**config.mk**
```make
export PLATFORM = asap7
export DESIGN_NAME = mem_port_arbiter_flat
export DESIGN_NICKNAME = d
export VERILOG_FILES = /design/src/rtl/mem_port_arbiter_if.sv /design/src/rtl/mem_port_arbiter.sv /design/src/flat_wrapper.sv
export SDC_FILE = /design/constraint.sdc
export NUM_CORES = 1
export LEC_CHECK = 0
export BUFFER_PORTS_ARGS = -buffer_cell BUFx3_ASAP7_75t_R
export CELL_PAD_IN_SITES_DETAIL_PLACEMENT = 1
export CELL_PAD_IN_SITES_GLOBAL_PLACEMENT = 1
export CORE_MARGIN = 2.5
export CORE_UTILIZATION = 43
export CORNER = WC
export CTS_BUF_LIST = BUFx4_ASAP7_75t_R
export CTS_CLUSTER_SIZE = 24
export DETAILED_ROUTE_END_ITERATION = 12
export PLACE_DENSITY_LB_ADDON = 0.1
export SYNTH_ARGS = -nofsm -noshare
export SYNTH_HDL_FRONTEND = slang
export SYNTH_SLANG_ARGS = --single-unit
```
**constraint.sdc**
```tcl
# times in ps, capacitances in fF
create_clock -name CLK -period 707 [get_ports CLK]
set_input_delay 106.05 -clock CLK [delete_from_list [all_inputs] [get_ports CLK]]
set_output_delay 106.05 -clock CLK [all_outputs]
set_load 1 [all_outputs]
```
**src/rtl/mem_port_arbiter_if.sv**
```systemverilog
// Bundles both requester ports and the RAM port of the memory arbiter.
// Requester side: req/we/addr/wdata in, gnt/done/rdata out (per requester).
// RAM side: addr/wdata/we/re out of the arbiter, rdata back (sync-read RAM).
interface mem_port_arbiter_if #(
    parameter int ADDR_W = 16,
    parameter int DATA_W = 16
);
    // core requester
    logic              core_req;
    logic              core_we;
    logic [ADDR_W-1:0] core_addr;
    logic [DATA_W-1:0] core_wdata;
    logic              core_gnt;
    logic              core_done;
    logic [DATA_W-1:0] core_rdata;

    // ext (loader/debug) requester
    logic              ext_req;
    logic              ext_we;
    logic [ADDR_W-1:0] ext_addr;
    logic [DATA_W-1:0] ext_wdata;
    logic              ext_gnt;
    logic              ext_done;
    logic [DATA_W-1:0] ext_rdata;

    // RAM port
    logic [ADDR_W-1:0] mem_addr;
    logic [DATA_W-1:0] mem_wdata;
    logic              mem_we;
    logic              mem_re;
    logic [DATA_W-1:0] mem_rdata;

    // Arbiter side
    modport slave (
        input  core_req, core_we, core_addr, core_wdata,
        input  ext_req, ext_we, ext_addr, ext_wdata,
        input  mem_rdata,
        output core_gnt, core_done, core_rdata,
        output ext_gnt, ext_done, ext_rdata,
        output mem_addr, mem_wdata, mem_we, mem_re
    );

    // Requesters + RAM side (used by the environment around the arbiter)
    modport master (
        output core_req, core_we, core_addr, core_wdata,
        output ext_req, ext_we, ext_addr, ext_wdata,
        output mem_rdata,
        input  core_gnt, core_done, core_rdata,
        input  ext_gnt, ext_done, ext_rdata,
        input  mem_addr, mem_wdata, mem_we, mem_re
    );
endinterface

```
**src/rtl/mem_port_arbiter.sv**
```systemverilog
// Purpose: shares one sync-read RAM between core (fixed priority) and ext, with a bounded-wait guard for ext.
// Latency: grant edge -> ACC (1 cycle) -> RESP (1 cycle) -> done pulse + rdata valid; 3-cycle minimum access period.
// Backpressure: level requests wait in place while an access is in flight; they are re-arbitrated at the next IDLE edge.
// Ports: CLK, Reset (async, active-high); bus = mem_port_arbiter_if.slave carrying both requester ports and the RAM port.
module mem_port_arbiter #(
    parameter int ADDR_W   = 16,
    parameter int DATA_W   = 16,
    parameter int MAX_WAIT = 4
) (
    input  logic                  CLK,
    input  logic                  Reset,
    mem_port_arbiter_if.slave     bus
);

    localparam logic [1:0] ST_IDLE = 2'd0;
    localparam logic [1:0] ST_ACC  = 2'd1;
    localparam logic [1:0] ST_RESP = 2'd2;

    localparam logic [1:0] OWN_NONE = 2'd0;
    localparam logic [1:0] OWN_CORE = 2'd1;
    localparam logic [1:0] OWN_EXT  = 2'd2;

    localparam logic [3:0] WAIT_MAX = 4'(MAX_WAIT);

    logic [1:0]        state_q,      state_d;
    logic [1:0]        owner_q,      owner_d;
    logic [3:0]        wait_cnt_q,   wait_cnt_d;
    logic              we_q,         we_d;
    logic [ADDR_W-1:0] addr_q,       addr_d;
    logic [DATA_W-1:0] wdata_q,      wdata_d;
    logic [DATA_W-1:0] core_rdata_q, core_rdata_d;
    logic [DATA_W-1:0] ext_rdata_q,  ext_rdata_d;
    logic              core_done_q,  core_done_d;
    logic              ext_done_q,   ext_done_d;

    logic ext_forced;

    // ext wins a contended edge only once core has won MAX_WAIT times in a row
    assign ext_forced = bus.ext_req && (wait_cnt_q == WAIT_MAX);

    always_comb begin
        state_d      = state_q;
        owner_d      = owner_q;
        wait_cnt_d   = wait_cnt_q;
        we_d         = we_q;
        addr_d       = addr_q;
        wdata_d      = wdata_q;
        core_rdata_d = core_rdata_q;
        ext_rdata_d  = ext_rdata_q;
        core_done_d  = 1'b0;
        ext_done_d   = 1'b0;

        case (state_q)
            ST_IDLE: begin
                if (bus.core_req && !ext_forced) begin
                    state_d = ST_ACC;
                    owner_d = OWN_CORE;
                    we_d    = bus.core_we;
                    addr_d  = bus.core_addr;
                    wdata_d = bus.core_wdata;
                    // count only wins that made ext wait; ext_forced already
                    // caps the count at WAIT_MAX, so +1 cannot overshoot
                    wait_cnt_d = bus.ext_req ? wait_cnt_q + 4'd1 : 4'd0;
                end else if (bus.ext_req) begin
                    state_d    = ST_ACC;
                    owner_d    = OWN_EXT;
                    we_d       = bus.ext_we;
                    addr_d     = bus.ext_addr;
                    wdata_d    = bus.ext_wdata;
                    wait_cnt_d = 4'd0;
                end else begin
                    wait_cnt_d = 4'd0;
                end
            end
            ST_ACC: begin
                state_d = ST_RESP;
            end
            ST_RESP: begin
                // RAM data launched by the ACC-cycle read is valid now
                if (owner_q == OWN_CORE) begin
                    core_done_d = 1'b1;
                    if (!we_q) core_rdata_d = bus.mem_rdata;
                end else if (owner_q == OWN_EXT) begin
                    ext_done_d = 1'b1;
                    if (!we_q) ext_rdata_d = bus.mem_rdata;
                end
                owner_d = OWN_NONE;
                state_d = ST_IDLE;
            end
            default: begin
                state_d = ST_IDLE;
                owner_d = OWN_NONE;
            end
        endcase
    end

    always_ff @(posedge CLK or posedge Reset) begin
        if (Reset) begin
            state_q      <= ST_IDLE;
            owner_q      <= OWN_NONE;
            wait_cnt_q   <= 4'd0;
            we_q         <= 1'b0;
            addr_q       <= '0;
            wdata_q      <= '0;
            core_rdata_q <= '0;
            ext_rdata_q  <= '0;
            core_done_q  <= 1'b0;
            ext_done_q   <= 1'b0;
        end else begin
            state_q      <= state_d;
            owner_q      <= owner_d;
            wait_cnt_q   <= wait_cnt_d;
            we_q         <= we_d;
            addr_q       <= addr_d;
            wdata_q      <= wdata_d;
            core_rdata_q <= core_rdata_d;
            ext_rdata_q  <= ext_rdata_d;
            core_done_q  <= core_done_d;
            ext_done_q   <= ext_done_d;
        end
    end

    logic in_acc;
    logic busy;

    // Strobes decode straight from state so an async reset kills them at once
    assign in_acc = (state_q == ST_ACC);
    assign busy   = (state_q == ST_ACC) || (state_q == ST_RESP);

    assign bus.mem_we    = in_acc && we_q;
    assign bus.mem_re    = in_acc && !we_q;
    assign bus.mem_addr  = in_acc ? addr_q  : '0;
    assign bus.mem_wdata = in_acc ? wdata_q : '0;

    assign bus.core_gnt   = busy && (owner_q == OWN_CORE);
    assign bus.ext_gnt    = busy && (owner_q == OWN_EXT);
    assign bus.core_done  = core_done_q;
    assign bus.ext_done   = ext_done_q;
    assign bus.core_rdata = core_rdata_q;
    assign bus.ext_rdata  = ext_rdata_q;

endmodule

```
**src/flat_wrapper.sv**
```systemverilog
// flat-port wrapper written by rule: the top's interface ports become plain ports
module mem_port_arbiter_flat 
#(
    parameter int ADDR_W   = 16,
    parameter int DATA_W   = 16,
    parameter int MAX_WAIT = 4
)
  (CLK, Reset, bus_core_req, bus_core_we, bus_core_addr, bus_core_wdata, bus_ext_req, bus_ext_we, bus_ext_addr, bus_ext_wdata, bus_mem_rdata, bus_core_gnt, bus_core_done, bus_core_rdata, bus_ext_gnt, bus_ext_done, bus_ext_rdata, bus_mem_addr, bus_mem_wdata, bus_mem_we, bus_mem_re);
  mem_port_arbiter_if #(.ADDR_W(ADDR_W), .DATA_W(DATA_W)) bus_i ();
  input  logic CLK;
  input  logic Reset;
  input wire logic [$bits(bus_i.core_req)-1:0] bus_core_req;
  input wire logic [$bits(bus_i.core_we)-1:0] bus_core_we;
  input wire logic [$bits(bus_i.core_addr)-1:0] bus_core_addr;
  input wire logic [$bits(bus_i.core_wdata)-1:0] bus_core_wdata;
  input wire logic [$bits(bus_i.ext_req)-1:0] bus_ext_req;
  input wire logic [$bits(bus_i.ext_we)-1:0] bus_ext_we;
  input wire logic [$bits(bus_i.ext_addr)-1:0] bus_ext_addr;
  input wire logic [$bits(bus_i.ext_wdata)-1:0] bus_ext_wdata;
  input wire logic [$bits(bus_i.mem_rdata)-1:0] bus_mem_rdata;
  output wire logic [$bits(bus_i.core_gnt)-1:0] bus_core_gnt;
  output wire logic [$bits(bus_i.core_done)-1:0] bus_core_done;
  output wire logic [$bits(bus_i.core_rdata)-1:0] bus_core_rdata;
  output wire logic [$bits(bus_i.ext_gnt)-1:0] bus_ext_gnt;
  output wire logic [$bits(bus_i.ext_done)-1:0] bus_ext_done;
  output wire logic [$bits(bus_i.ext_rdata)-1:0] bus_ext_rdata;
  output wire logic [$bits(bus_i.mem_addr)-1:0] bus_mem_addr;
  output wire logic [$bits(bus_i.mem_wdata)-1:0] bus_mem_wdata;
  output wire logic [$bits(bus_i.mem_we)-1:0] bus_mem_we;
  output wire logic [$bits(bus_i.mem_re)-1:0] bus_mem_re;
  assign bus_i.core_req = bus_core_req;
  assign bus_i.core_we = bus_core_we;
  assign bus_i.core_addr = bus_core_addr;
  assign bus_i.core_wdata = bus_core_wdata;
  assign bus_i.ext_req = bus_ext_req;
  assign bus_i.ext_we = bus_ext_we;
  assign bus_i.ext_addr = bus_ext_addr;
  assign bus_i.ext_wdata = bus_ext_wdata;
  assign bus_i.mem_rdata = bus_mem_rdata;
  assign bus_core_gnt = bus_i.core_gnt;
  assign bus_core_done = bus_i.core_done;
  assign bus_core_rdata = bus_i.core_rdata;
  assign bus_ext_gnt = bus_i.ext_gnt;
  assign bus_ext_done = bus_i.ext_done;
  assign bus_ext_rdata = bus_i.ext_rdata;
  assign bus_mem_addr = bus_i.mem_addr;
  assign bus_mem_wdata = bus_i.mem_wdata;
  assign bus_mem_we = bus_i.mem_we;
  assign bus_mem_re = bus_i.mem_re;
  mem_port_arbiter #(.ADDR_W(ADDR_W), .DATA_W(DATA_W), .MAX_WAIT(MAX_WAIT)) u_core (.CLK(CLK), .Reset(Reset), .bus(bus_i));
endmodule
```
==> run_results.csv, run 1 <==
group,metric,value,unit
worst_setup_path,crit_fanout,23,
worst_setup_path,cp-start-kind,"flop",
clocking,post_cts_resized,0,
yosys,synth-seq-cells,75,
cells_and_area,n_antenna_cell,0,
global_route,grt_pass1_wl,2334,microns
timing,worst_slew_pin_slew,230.0,ps
hold_path,hold_class,"in2reg",
power_and_ir_drop,power_density,7055,nW/um^2
power_and_ir_drop,total_leakage_power,712.8,nW
clocking,root_buffer,"BUFx4",
detailed_routing,vias,4148,
timing,grt_setup_unrepaired,"false",
worst_setup_path,critPathMaxStageDelay,129,ps
worst_setup_path,crit_type,"reg2out",
detailed_routing,avgRoutedWirePerCell,2.360,microns
clocking,cts_made_buffers,9,
worst_setup_path,worstSetupStartpoint,"u_core.state_q[0]",
timing,final-setup-viol-count,0,
placed_design,portBuffers,155,
detailed_routing,drt-total-wl,1529,microns
worst_setup_path,critPathSlowestCell,"DFFASRHQNx1",
clocking,htreeDepth,3,
global_route,first_global_vias,4144,
worst_setup_path,r2r_start,"u_core.wait_cnt_q[0]",
floorplanning,io_pins,156,
floorplanning,core_area,118.4,sq um
global_route,track_usage,0.07113,
power_and_ir_drop,p_int,0.0003321,W
clocking,cts_tree,"done",
global_route,grt_max_degree,50,
yosys,synth_area,52.44,sq um
floorplanning,die_h,16.04,microns
cells_and_area,fin_util,0.6025,
timing,fin_setup_tns,0,ps
clocking,cts.sinks,75,
power_and_ir_drop,p_clk_frac,0.110,
timing,period_share,0.8372,
worst_setup_path,cp.required,601,ps
detailed_routing,remaining_drc_errors,0,
flow_run,maxCapViolCount,0,
cells_and_area,syn_to_final_growth,36.00,%
detailed_routing,drtIter0Drc,82,
cells_and_area,drive_above_1_share,0.4560,
clocking,clk_pin_slew,36,ps
power_and_ir_drop,swShare,0.3387,
floorplanning,initial_core_util,0.4430,
yosys,synth.distinct_cells,22,
power_and_ir_drop,p_sw,0.0001704,W
placed_design,dp_cells,633,
power_and_ir_drop,combPwrFrac,0.510,
timing,slew_headroom,0.2814,
power_and_ir_drop,seq_power_share,0.380,
yosys,ys_async_sr_fraction,1.000,
timing,fmax,1690,MHz
worst_setup_path,endpoint_kind,"output port",
yosys,synth-main-ff-cell,"DFFASRHQNx1",
yosys,seq_area_frac_synth,0.5421,
floorplanning,rows,40,
clocking,post_cts.repair.setup_buffers,0,
worst_setup_path,critical_path.cell_chain,"INVx2 -> BUFx2 -> AND3x1 -> BUFx3",
timing,period_minus_slack,591.9,ps
detailed_routing,ant_nets,0,
cells_and_area,instances_no_fill,648,
cells_and_area,nFillCells,906,
run_status,status,"finished, final reports clean",
worst_setup_path,worstPathArrival,486,ps
detailed_routing,vias_per_cell,6.401,
timing,hold_viol_final,0,
cells_and_area,final_nets,650,
clocking,insertion_delay,91,ps
hold_path,hold_start,"bus_mem_rdata[5]",
timing,skew,7.601,ps
clocking,cts.path.max_buffers,2,
yosys,netlist_instances,346,
power_and_ir_drop,ir_worst_vdd,0.003335,V
detailed_routing,dr.pass1.iters,4,
yosys,ys_warn_count,1,
timing,drv_slew,0,
placed_design,hpwl,1204,microns
floorplanning,dieArea,257.4,sq um
global_route,grt_remaining_overflow,0,
clocking,cts_hold_buffers,0,
floorplanning,die_w,16.04,microns
placed_design,place_congestion,0.5362,
yosys,avgSynthCellArea,0.1516,sq um
==> path summary, 6_finish.rpt <==
| path | end | slack (ps) | cells after the start |
|---|---|---|---|
| max in group asynchronous | u_core.wdata_q[9] | 465 | 3 |
| max | bus_mem_addr[6] | 115 | 4 |
| min in group asynchronous | u_core.bus.core_rdata[4] | 61 | 2 |
| max reg2reg | u_core.addr_q[10] | 209 | 4 |
| min reg2reg | u_core.bus.ext_rdata[5] | 102 | 2 |
| min | u_core.bus.core_rdata[5] | 45 | 2 |
==> final cells by class <==
class | instances | area (sq um) | share of cell area
timing repair buffer | 162 | 14.10 | 0.1977
tap | 80 | 2.333 | 0.03271
clock inverter | 4 | 0.2479 | 0.003475
clock buffer | 11 | 1.123 | 0.01574
tie | 75 | 3.281 | 0.04599
sequential | 75 | 28.43 | 0.3986
inverter | 76 | 3.383 | 0.04742
multi-input combinational | 165 | 18.43 | 0.2584
==> cells by family after synthesis <==
family	count (synthesis)	share of synthesized area
xor gates and xnor gates	1	0.003058
DFF	75	0.5421
and+or+nand+nor	83	0.1404
other	1	0.0008340
buffers and inverters	105	0.1056
AOI/OAI and AO/OA	81	0.2080
==> cell usage after synthesis, types with 2 or more instances <==
cell type	count	area (sq um)
AND2x2	3	0.2624
AND3x1	38	3.324
AND4x1	2	0.2041
AO21x1	4	0.3499
AO222x2	33	5.774
BUFx2	23	1.677
BUFx3	6	0.5249
DFFASRHQNx1	75	28.43
INVx1	75	3.281
NAND2x1	34	2.974
NOR2x1	2	0.1750
OA211x2	5	0.5832
OA21x2	35	3.572
OAI21x1	2	0.2333
OR5x1	2	0.2333
==> placed cells by master (no fill, tap or decap), drive strengths merged <==
master and instances:
OA211 5, NOR2 2, AO222 33, OR2 1
AOI211 1, AND3 38, AND2 3, OAI21 2
AO21 4, NAND2 34, DFFASRHQN 75, AND4 2
BUF 173, OA21 35, OA31 1, TIEHI 75
OR5 2, OR4 1, INV 80, XOR2 1
==> per-layer routing <==
layer	part of all wire	wire length (microns)	track usage
M7	0	0	0
M4	0.19	285	0.07177
M2	0.32	485	0.1262
M6	0	0	0
M3	0.41	630	0.1208
M5	0.083	127	0.03773
==> worst max-delay path: cells and delay by family (launching register included) <==
kind,cells,cell delay [ps]
flops,1,129
simple gates,1,61
buf+inv,3,199
==> stage by stage <==
stage                     total power, W  area [sq um]  setup slack (ps)  hold WS, ps
final                          0.0005032         71.33             115.1        44.62
after detailed placement       0.0004534         69.95             221.8        102.9
after CTS                      0.0005082         71.33             114.6        41.92
after global routing           0.0005268         71.33             95.14        37.48
after floorplan                0.0003689         55.68             256.5        100.4
after global placement         0.0004481         69.95             225.0        101.8
==> power by group through the flow <==
stage,Clock (W),Sequential (W),Combinational [W]
2_1_floorplan,0,0.000191,0.000178
3_3_place_gp,0,0.000193,0.000256
3_5_place_dp,0,0.000194,0.000259
4_1_cts,0.0000562,0.000192,0.000260
5_1_grt,0.0000598,0.000194,0.000273
6_report,0.0000556,0.000191,0.000257
==> sequential cells by signal (all words and copies together), names as in the netlist <==
name / count
u_core.owner_q: 2
u_core.bus.core_rdata: 16
u_core.bus.core_done: 1
u_core.bus.ext_rdata: 16
u_core.addr_q: 16
u_core.bus.ext_done: 1
u_core.state_q: 2
u_core.wait_cnt_q: 4
u_core.wdata_q: 16
u_core.we_q: 1
No activity file was read; power rests on OpenSTA's default activity.
==> run 2, diff against run 1 <==
Settings changed: ABC_AREA set to 1, CORE_UTILIZATION 43 to 37.
Clock period 707 ps to 490 ps, I/O delays scaled along.
==> run 2 against run 1 <==
Against the previous run: synthesized area increased by 18%; critical path type unchanged; wire length increased by 11%; critical endpoint is now bus_mem_wdata[13]; non-clock buffer count increased by 38; highest routed layer unchanged; die area increased by 25%.
==> run_results.csv, run 2 <==
group,metric,value,unit
run_status,status,"finished, final reports clean",
floorplanning,die_h,17.91,microns
cells_and_area,drive_above_1_share,0.3790,
worst_setup_path,r2r_cells,8,
yosys,seq_area_frac_synth,0.4610,
timing,period_minus_slack,467.4,ps
yosys,synth_area_leaders,"DFFASRHQNx1 46%, NAND2x1 13%, AOI21x1 6.6%",
yosys,yosysTopAreaCell,"DFFASRHQNx1",
worst_setup_path,crit_fanout,23,
clocking,htreeDepth,3,
clocking,cts.sinks,75,
global_route,track_usage,0.06442,
timing,skew,6.078,ps
hold_path,holdPathStages,3,
timing,drv_slew,0,
timing,final-setup-viol-count,0,
detailed_routing,drtIter0Drc,96,
worst_setup_path,critical_path.cell_chain,"BUFx3 -> AND3x1 -> BUFx3",
flow_run,maxCapViolCount,0,
worst_setup_path,r2r_start,"u_core.state_q[0]",
worst_setup_path,worstPathArrival,394,ps
power_and_ir_drop,ir_worst_vdd,0.002145,V
yosys,yosysMostFrequentCell,"NAND2x1",
clocking,cts_made_buffers,9,
yosys,ys_async_sr_fraction,1.000,
clocking,cts_tree,"done",
timing,hold_viol_final,0,
detailed_routing,m2_length,592,microns
power_and_ir_drop,power_density,9931,nW/um^2
hold_path,hold_class,"in2reg",
cells_and_area,final_cell_mix,"160 x BUFx3, 92 x NAND2x1, 90 x INVx1",
timing,period_share,0.9539,
power_and_ir_drop,total_leakage_power,835.7,nW
timing,grt_setup_unrepaired,"false",
timing,fmax,2140,MHz
global_route,first_global_vias,4726,
worst_setup_path,cp-start-kind,"flop",
placed_design,place_congestion,0.5467,
cells_and_area,n_antenna_cell,0,
yosys,synth_area,61.67,sq um
clocking,clk_pin_slew,36,ps
yosys,avgSynthCellArea,0.1341,sq um
global_route,grt_pass1_wl,2577,microns
yosys,synth-main-ff-cell,"DFFASRHQNx1",
worst_setup_path,endpoint_kind,"output port",
placed_design,hpwl,1338,microns
floorplanning,rows,47,
cells_and_area,stdcell_area,83.85,sq um
detailed_routing,vias_per_cell,5.685,
detailed_routing,remaining_drc_errors,0,
cells_and_area,final_nets,805,
worst_setup_path,critPathSlowestCell,"DFFASRHQNx1",
worst_setup_path,cp.required,417,ps
global_route,grt_remaining_overflow,0,
timing,worst_hold_slack,5.933,ps
worst_setup_path,worst-path-buf-inv,2,
detailed_routing,ant_nets,0,
detailed_routing,avgRoutedWirePerCell,2.080,microns
cells_and_area,fin_util,0.5141,
detailed_routing,dr.pass1.iters,4,
detailed_routing,dr_wl_m3,731,microns
worst_setup_path,critPathMaxStageDelay,130,ps
yosys,ys_warn_count,1,
floorplanning,initial_core_util,0.3781,
detailed_routing,vias,4645,
yosys,synth.distinct_cells,22,
yosys,synth-seq-cells,75,
worst_setup_path,crit_type,"reg2out",
worst_setup_path,cp_common_cell,"BUFx3",
detailed_routing,wl_m4,245,microns
floorplanning,io_pins,156,
worst_setup_path,reg2reg_to,"u_core.addr_q[3]",
worst_setup_path,r2r_setup_slack,59,ps
hold_path,hold_start,"bus_ext_addr[8]",
clocking,insertion_delay,92,ps
yosys,ys_top_cells_by_count,"92 x NAND2x1, 91 x INVx1, 75 x DFFASRHQNx1",
cells_and_area,syn_to_final_growth,35.96,%
detailed_routing,drt-total-wl,1699,microns
floorplanning,die_w,17.91,microns
yosys,synth_top_area_frac,0.4610,
clocking,cts.path.max_buffers,2,
timing,worst_slew_pin_slew,184.4,ps
clocking,root_buffer,"BUFx4",
global_route,grt_max_degree,40,
worst_setup_path,critPathTopFamily,"flip-flops",
placed_design,portBuffers,155,
hold_path,min_to,"u_core.addr_q[8]",
worst_setup_path,crit_cells,3,
cells_and_area,layout_commonest_cell,"BUFx3",
yosys,netlist_instances,460,
timing,fin_setup_tns,0,ps
floorplanning,dieArea,320.8,sq um
placed_design,placed_area,80.26,sq um
timing,slew_headroom,0.4238,
floorplanning,core_area,163.1,sq um
-- run 2: cell types whose count changed after synthesis, sizes merged, moves of 3 or more --
cell / change
AND2: +30
AO222: -33
AOI21: +35
BUF: -3
INV: +17
NAND2: +73
NOR2: +7
OA21: -34
OA211: -3
OAI21: +31
-- run 2: metal layers --
metal / part of all wire / GRT usage
M4: 0.14 / 0.05134
M6: 0 / 0
M7: 0 / 0
M2: 0.35 / 0.1200
M5: 0.076 / 0.03563
M3: 0.43 / 0.1137
-- run 2: kinds of logic (layout without fill, tap and decap cells) --
family | after synthesis | after routing | synth area share
flip-flops | 75 | 75 | 0.4610
AND/OR/NAND/NOR | 188 | 188 | 0.2842
AO/OA/AOI/OAI | 74 | 74 | 0.1383
XOR/XNOR | 3 | 3 | 0.007801
buffers and inverters | 119 | 308 | 0.1080
other | 1 | 75 | 0.0007092
-- run 2: power breakdown --
part | internal, W | switching, W | total [W]
registers | 0.000246 | 0.0000270 | 0.000274
logic | 0.000224 | 0.000255 | 0.000479
clock network | 0.0000334 | 0.0000467 | 0.0000801
total | 0.000504 | 0.000328 | 0.000833
-- run 2: worst min-delay path, stage by stage --
cell and delay (ps):
BUFx3 21, NAND2x1 17, NAND2x1 15
-- run 2: what timing repair did --
item	CTS	global route
setup buffers	1	0
setup endpoints to repair	23	0
endpoints found under the hold margin	19	10
gates resized for setup	2	0
hold buffers	19	10
-- run 2: final cells by class --
| class | count | area [sq um] |
|---|---|---|
| Clock inverter | 4 | 0.2479 |
| Multi-Input combinational cell | 265 | 26.54 |
| Tap cell | 94 | 2.741 |
| Timing Repair Buffer | 200 | 17.34 |
| Inverter | 93 | 4.155 |
| Sequential cell | 75 | 28.43 |
| Tie cell | 75 | 3.281 |
| Fill cell | 1212 | 79.24 |
| Clock buffer | 11 | 1.123 |
-- run 2: metrics by stage --
step,setup WS (ps),total power [W],std cells
2_1_floorplan,72.01,0.0006210,534
3_3_place_gp,77.19,0.0007523,772
6_report,22.61,0.0008327,817
4_1_cts,21.04,0.0008446,807
3_5_place_dp,71.87,0.0007599,772
5_1_grt,3.050,0.0008762,817
-- run 2: worst max path at each step --
stage | from | to | slack, ps
6_report | u_core.state_q[1] | bus_mem_wdata[13] | 23
3_5_place_dp | u_core.state_q[0] | u_core.bus.ext_rdata[14] | 72
2_1_floorplan | Reset | u_core.addr_q[0] | 72
4_1_cts | u_core.state_q[1] | bus_mem_wdata[12] | 21
5_1_grt | u_core.state_q[1] | bus_mem_wdata[12] | 3
3_3_place_gp | u_core.state_q[0] | bus_mem_wdata[12] | 77
==> run 3, diff against run 2 <==
Clock period 490 ps to 420 ps, I/O delays scaled along.
==> run 3 against run 2 <==
Against the previous run: largest power group unchanged; total power grew 27%; first-iteration DRC count is 1.0% higher; highest routed layer unchanged; critical endpoint is now bus_mem_addr[12]; die area is the same; clock power up 16%; sequential cell count did not move; setup slack got worse by 35 ps; global-route usage up 0.59 points; non-clock buffer count increased by 67; the flow now finishes with violations (setup timing); register-to-register slack got worse by 72 ps; critical path depth increased by 1; sequential power up 16%.
==> run_results.csv, run 3 (synthesis results as in run 2) <==
group,metric,value,unit
cells_and_area,final_nets,872,
power_and_ir_drop,total_leakage_power,953.4,nW
timing,hold_viol_final,0,
worst_setup_path,endpoint_kind,"output port",
floorplanning,die_w,17.91,microns
floorplanning,initial_core_util,0.3781,
timing,worst_slew_pin_slew,188.8,ps
clocking,root_buffer,"BUFx4",
power_and_ir_drop,ir_worst_vdd,0.002897,V
timing,skew,6.828,ps
floorplanning,rows,47,
power_and_ir_drop,p_sw,0.0004123,W
clocking,insertion_delay,93,ps
cells_and_area,layout_commonest_cell,"BUFx3",
detailed_routing,remaining_drc_errors,0,
placed_design,portBuffers,155,
global_route,grt_remaining_overflow,0,
power_and_ir_drop,swShare,0.3912,
detailed_routing,drtIter0Drc,97,
timing,fmax,2310,MHz
detailed_routing,drt-total-wl,1877,microns
detailed_routing,vias_per_cell,5.746,
worst_setup_path,worstPathArrival,370,ps
floorplanning,io_pins,156,
power_and_ir_drop,p_clk_frac,0.088,
floorplanning,die_h,17.91,microns
clocking,cts.sinks,75,
timing,worst_hold_slack,7.021,ps
detailed_routing,avgRoutedWirePerCell,2.121,microns
placed_design,hpwl,1325,microns
clocking,clk_pin_slew,38,ps
timing,grt_setup_unrepaired,"true",
cells_and_area,stdcell_area,90.85,sq um
detailed_routing,ant_nets,0,
global_route,first_global_vias,5146,
cells_and_area,final_cell_mix,"160 x BUFx3, 92 x NAND2x1, 89 x INVx1",
timing,period_share,1.031,
cells_and_area,drive_above_1_share,0.4362,
timing,layout_setup_ws,-12.82,ps
clocking,cts_made_buffers,9,
clocking,cts_tree,"done",
worst_setup_path,r2r_cells,10,
detailed_routing,dr.pass1.iters,4,
cells_and_area,syn_to_final_growth,47.31,%
flow_run,maxCapViolCount,0,
floorplanning,dieArea,320.8,sq um
global_route,grt_max_degree,40,
timing,final-setup-viol-count,33,
timing,slew_headroom,0.4099,
hold_path,hold_class,"in2async",
placed_design,placed_area,80.29,sq um
power_and_ir_drop,combPwrFrac,0.611,
run_status,status,"finished, violations left",
detailed_routing,vias,5085,
worst_setup_path,cp.required,357,ps
power_and_ir_drop,p_int,0.0006408,W
worst_setup_path,crit_fanout,17,
floorplanning,core_area,163.1,sq um
global_route,grt_pass1_wl,2844,microns
clocking,cts.path.max_buffers,2,
worst_setup_path,crit_type,"reg2out",
clocking,htreeDepth,3,
global_route,track_usage,0.07033,
placed_design,place_congestion,0.5360,
cells_and_area,n_antenna_cell,0,
timing,drv_slew,0,
run_status,violations,"setup timing",
timing,period_minus_slack,432.8,ps
worst_setup_path,cp-start-kind,"flop",
power_and_ir_drop,seq_power_share,0.301,
power_and_ir_drop,power_density,11600,nW/um^2
[run 3: changes by cell type in the layout (fill, tap and decap cells not counted), sizes merged]
cell	before	now
INV	97	100
BUF	211	276
[run 3: critical path: stages (launching register included)]
cell,delay [ps]
DFFASRHQNx1,113
INVx3,38
BUFx12f,37
AND3x1,47
BUFx3,30
[run 3: power by group through the flow]
stage,Clock [W],Combinational (W),Sequential [W]
finish,0.0000932,0.000644,0.000317
global route,0.000101,0.000683,0.000322
CTS,0.0000960,0.000604,0.000318
detailed placement,0,0.000561,0.000325
global placement,0,0.000554,0.000324
floorplan,0,0.000404,0.000320
[run 3: routing by layer]
layer | track usage | up-vias | routed length [microns]
M4 | 0.05061 | 90 | 261
M1 | - | 1954 | -
M6 | 0 | 0 | 0
M3 | 0.1312 | 295 | 861
M5 | 0.03275 | 0 | 118
M7 | 0 | - | 0
M2 | 0.1327 | 2746 | 636
[run 3: repair_timing]
action / CTS / global route
resized for setup: 19 / 32
cloned: 1 / 4
setup buffers: 6 / 4
pin swaps: 12 / 15
hold buffers: 82 / 0
hold endpoints to repair: 65 / 0
endpoints found under the setup margin: 36 / 69
[run 3: final timing paths]
kind,start,endpoint,slack (ps)
max,u_core.state_q[0],bus_mem_addr[12],-13
min,Reset,u_core.addr_q[8],7
max reg2reg,u_core.state_q[0],u_core.wdata_q[12],-13
min reg2reg,u_core.bus.core_rdata[1],u_core.bus.core_rdata[1],104
max in group asynchronous,Reset,u_core.bus.core_done,268
min in group CLK,bus_ext_wdata[5],u_core.wdata_q[5],16
[run 3: through the flow]
stage	power [W]	util	setup TNS (ps)	std cells	setup slack (ps)
2_1_floorplan	0.0007244	-	0	534	12.51
3_3_place_gp	0.0008779	0.4923	0	772	28.03
3_5_place_dp	0.0008867	0.4923	0	772	22.53
4_1_cts	0.001017	0.5449	-57.66	877	-7.114
5_1_grt	0.001106	0.5570	-856.2	885	-27.71
6_report	0.001054	0.5570	-192.6	885	-12.82
[run 3: cell type report]
class / instances / area (sq um)
well taps: 94 / 2.741
inverters: 93 / 4.170
tie cells: 75 / 3.281
fillers: 1260 / 72.24
clock buffers: 9 / 0.9185
clock inverters: 7 / 0.4520
flip-flops and latches: 75 / 28.43
multi-input cells: 265 / 27.24
repair buffers: 267 / 23.62
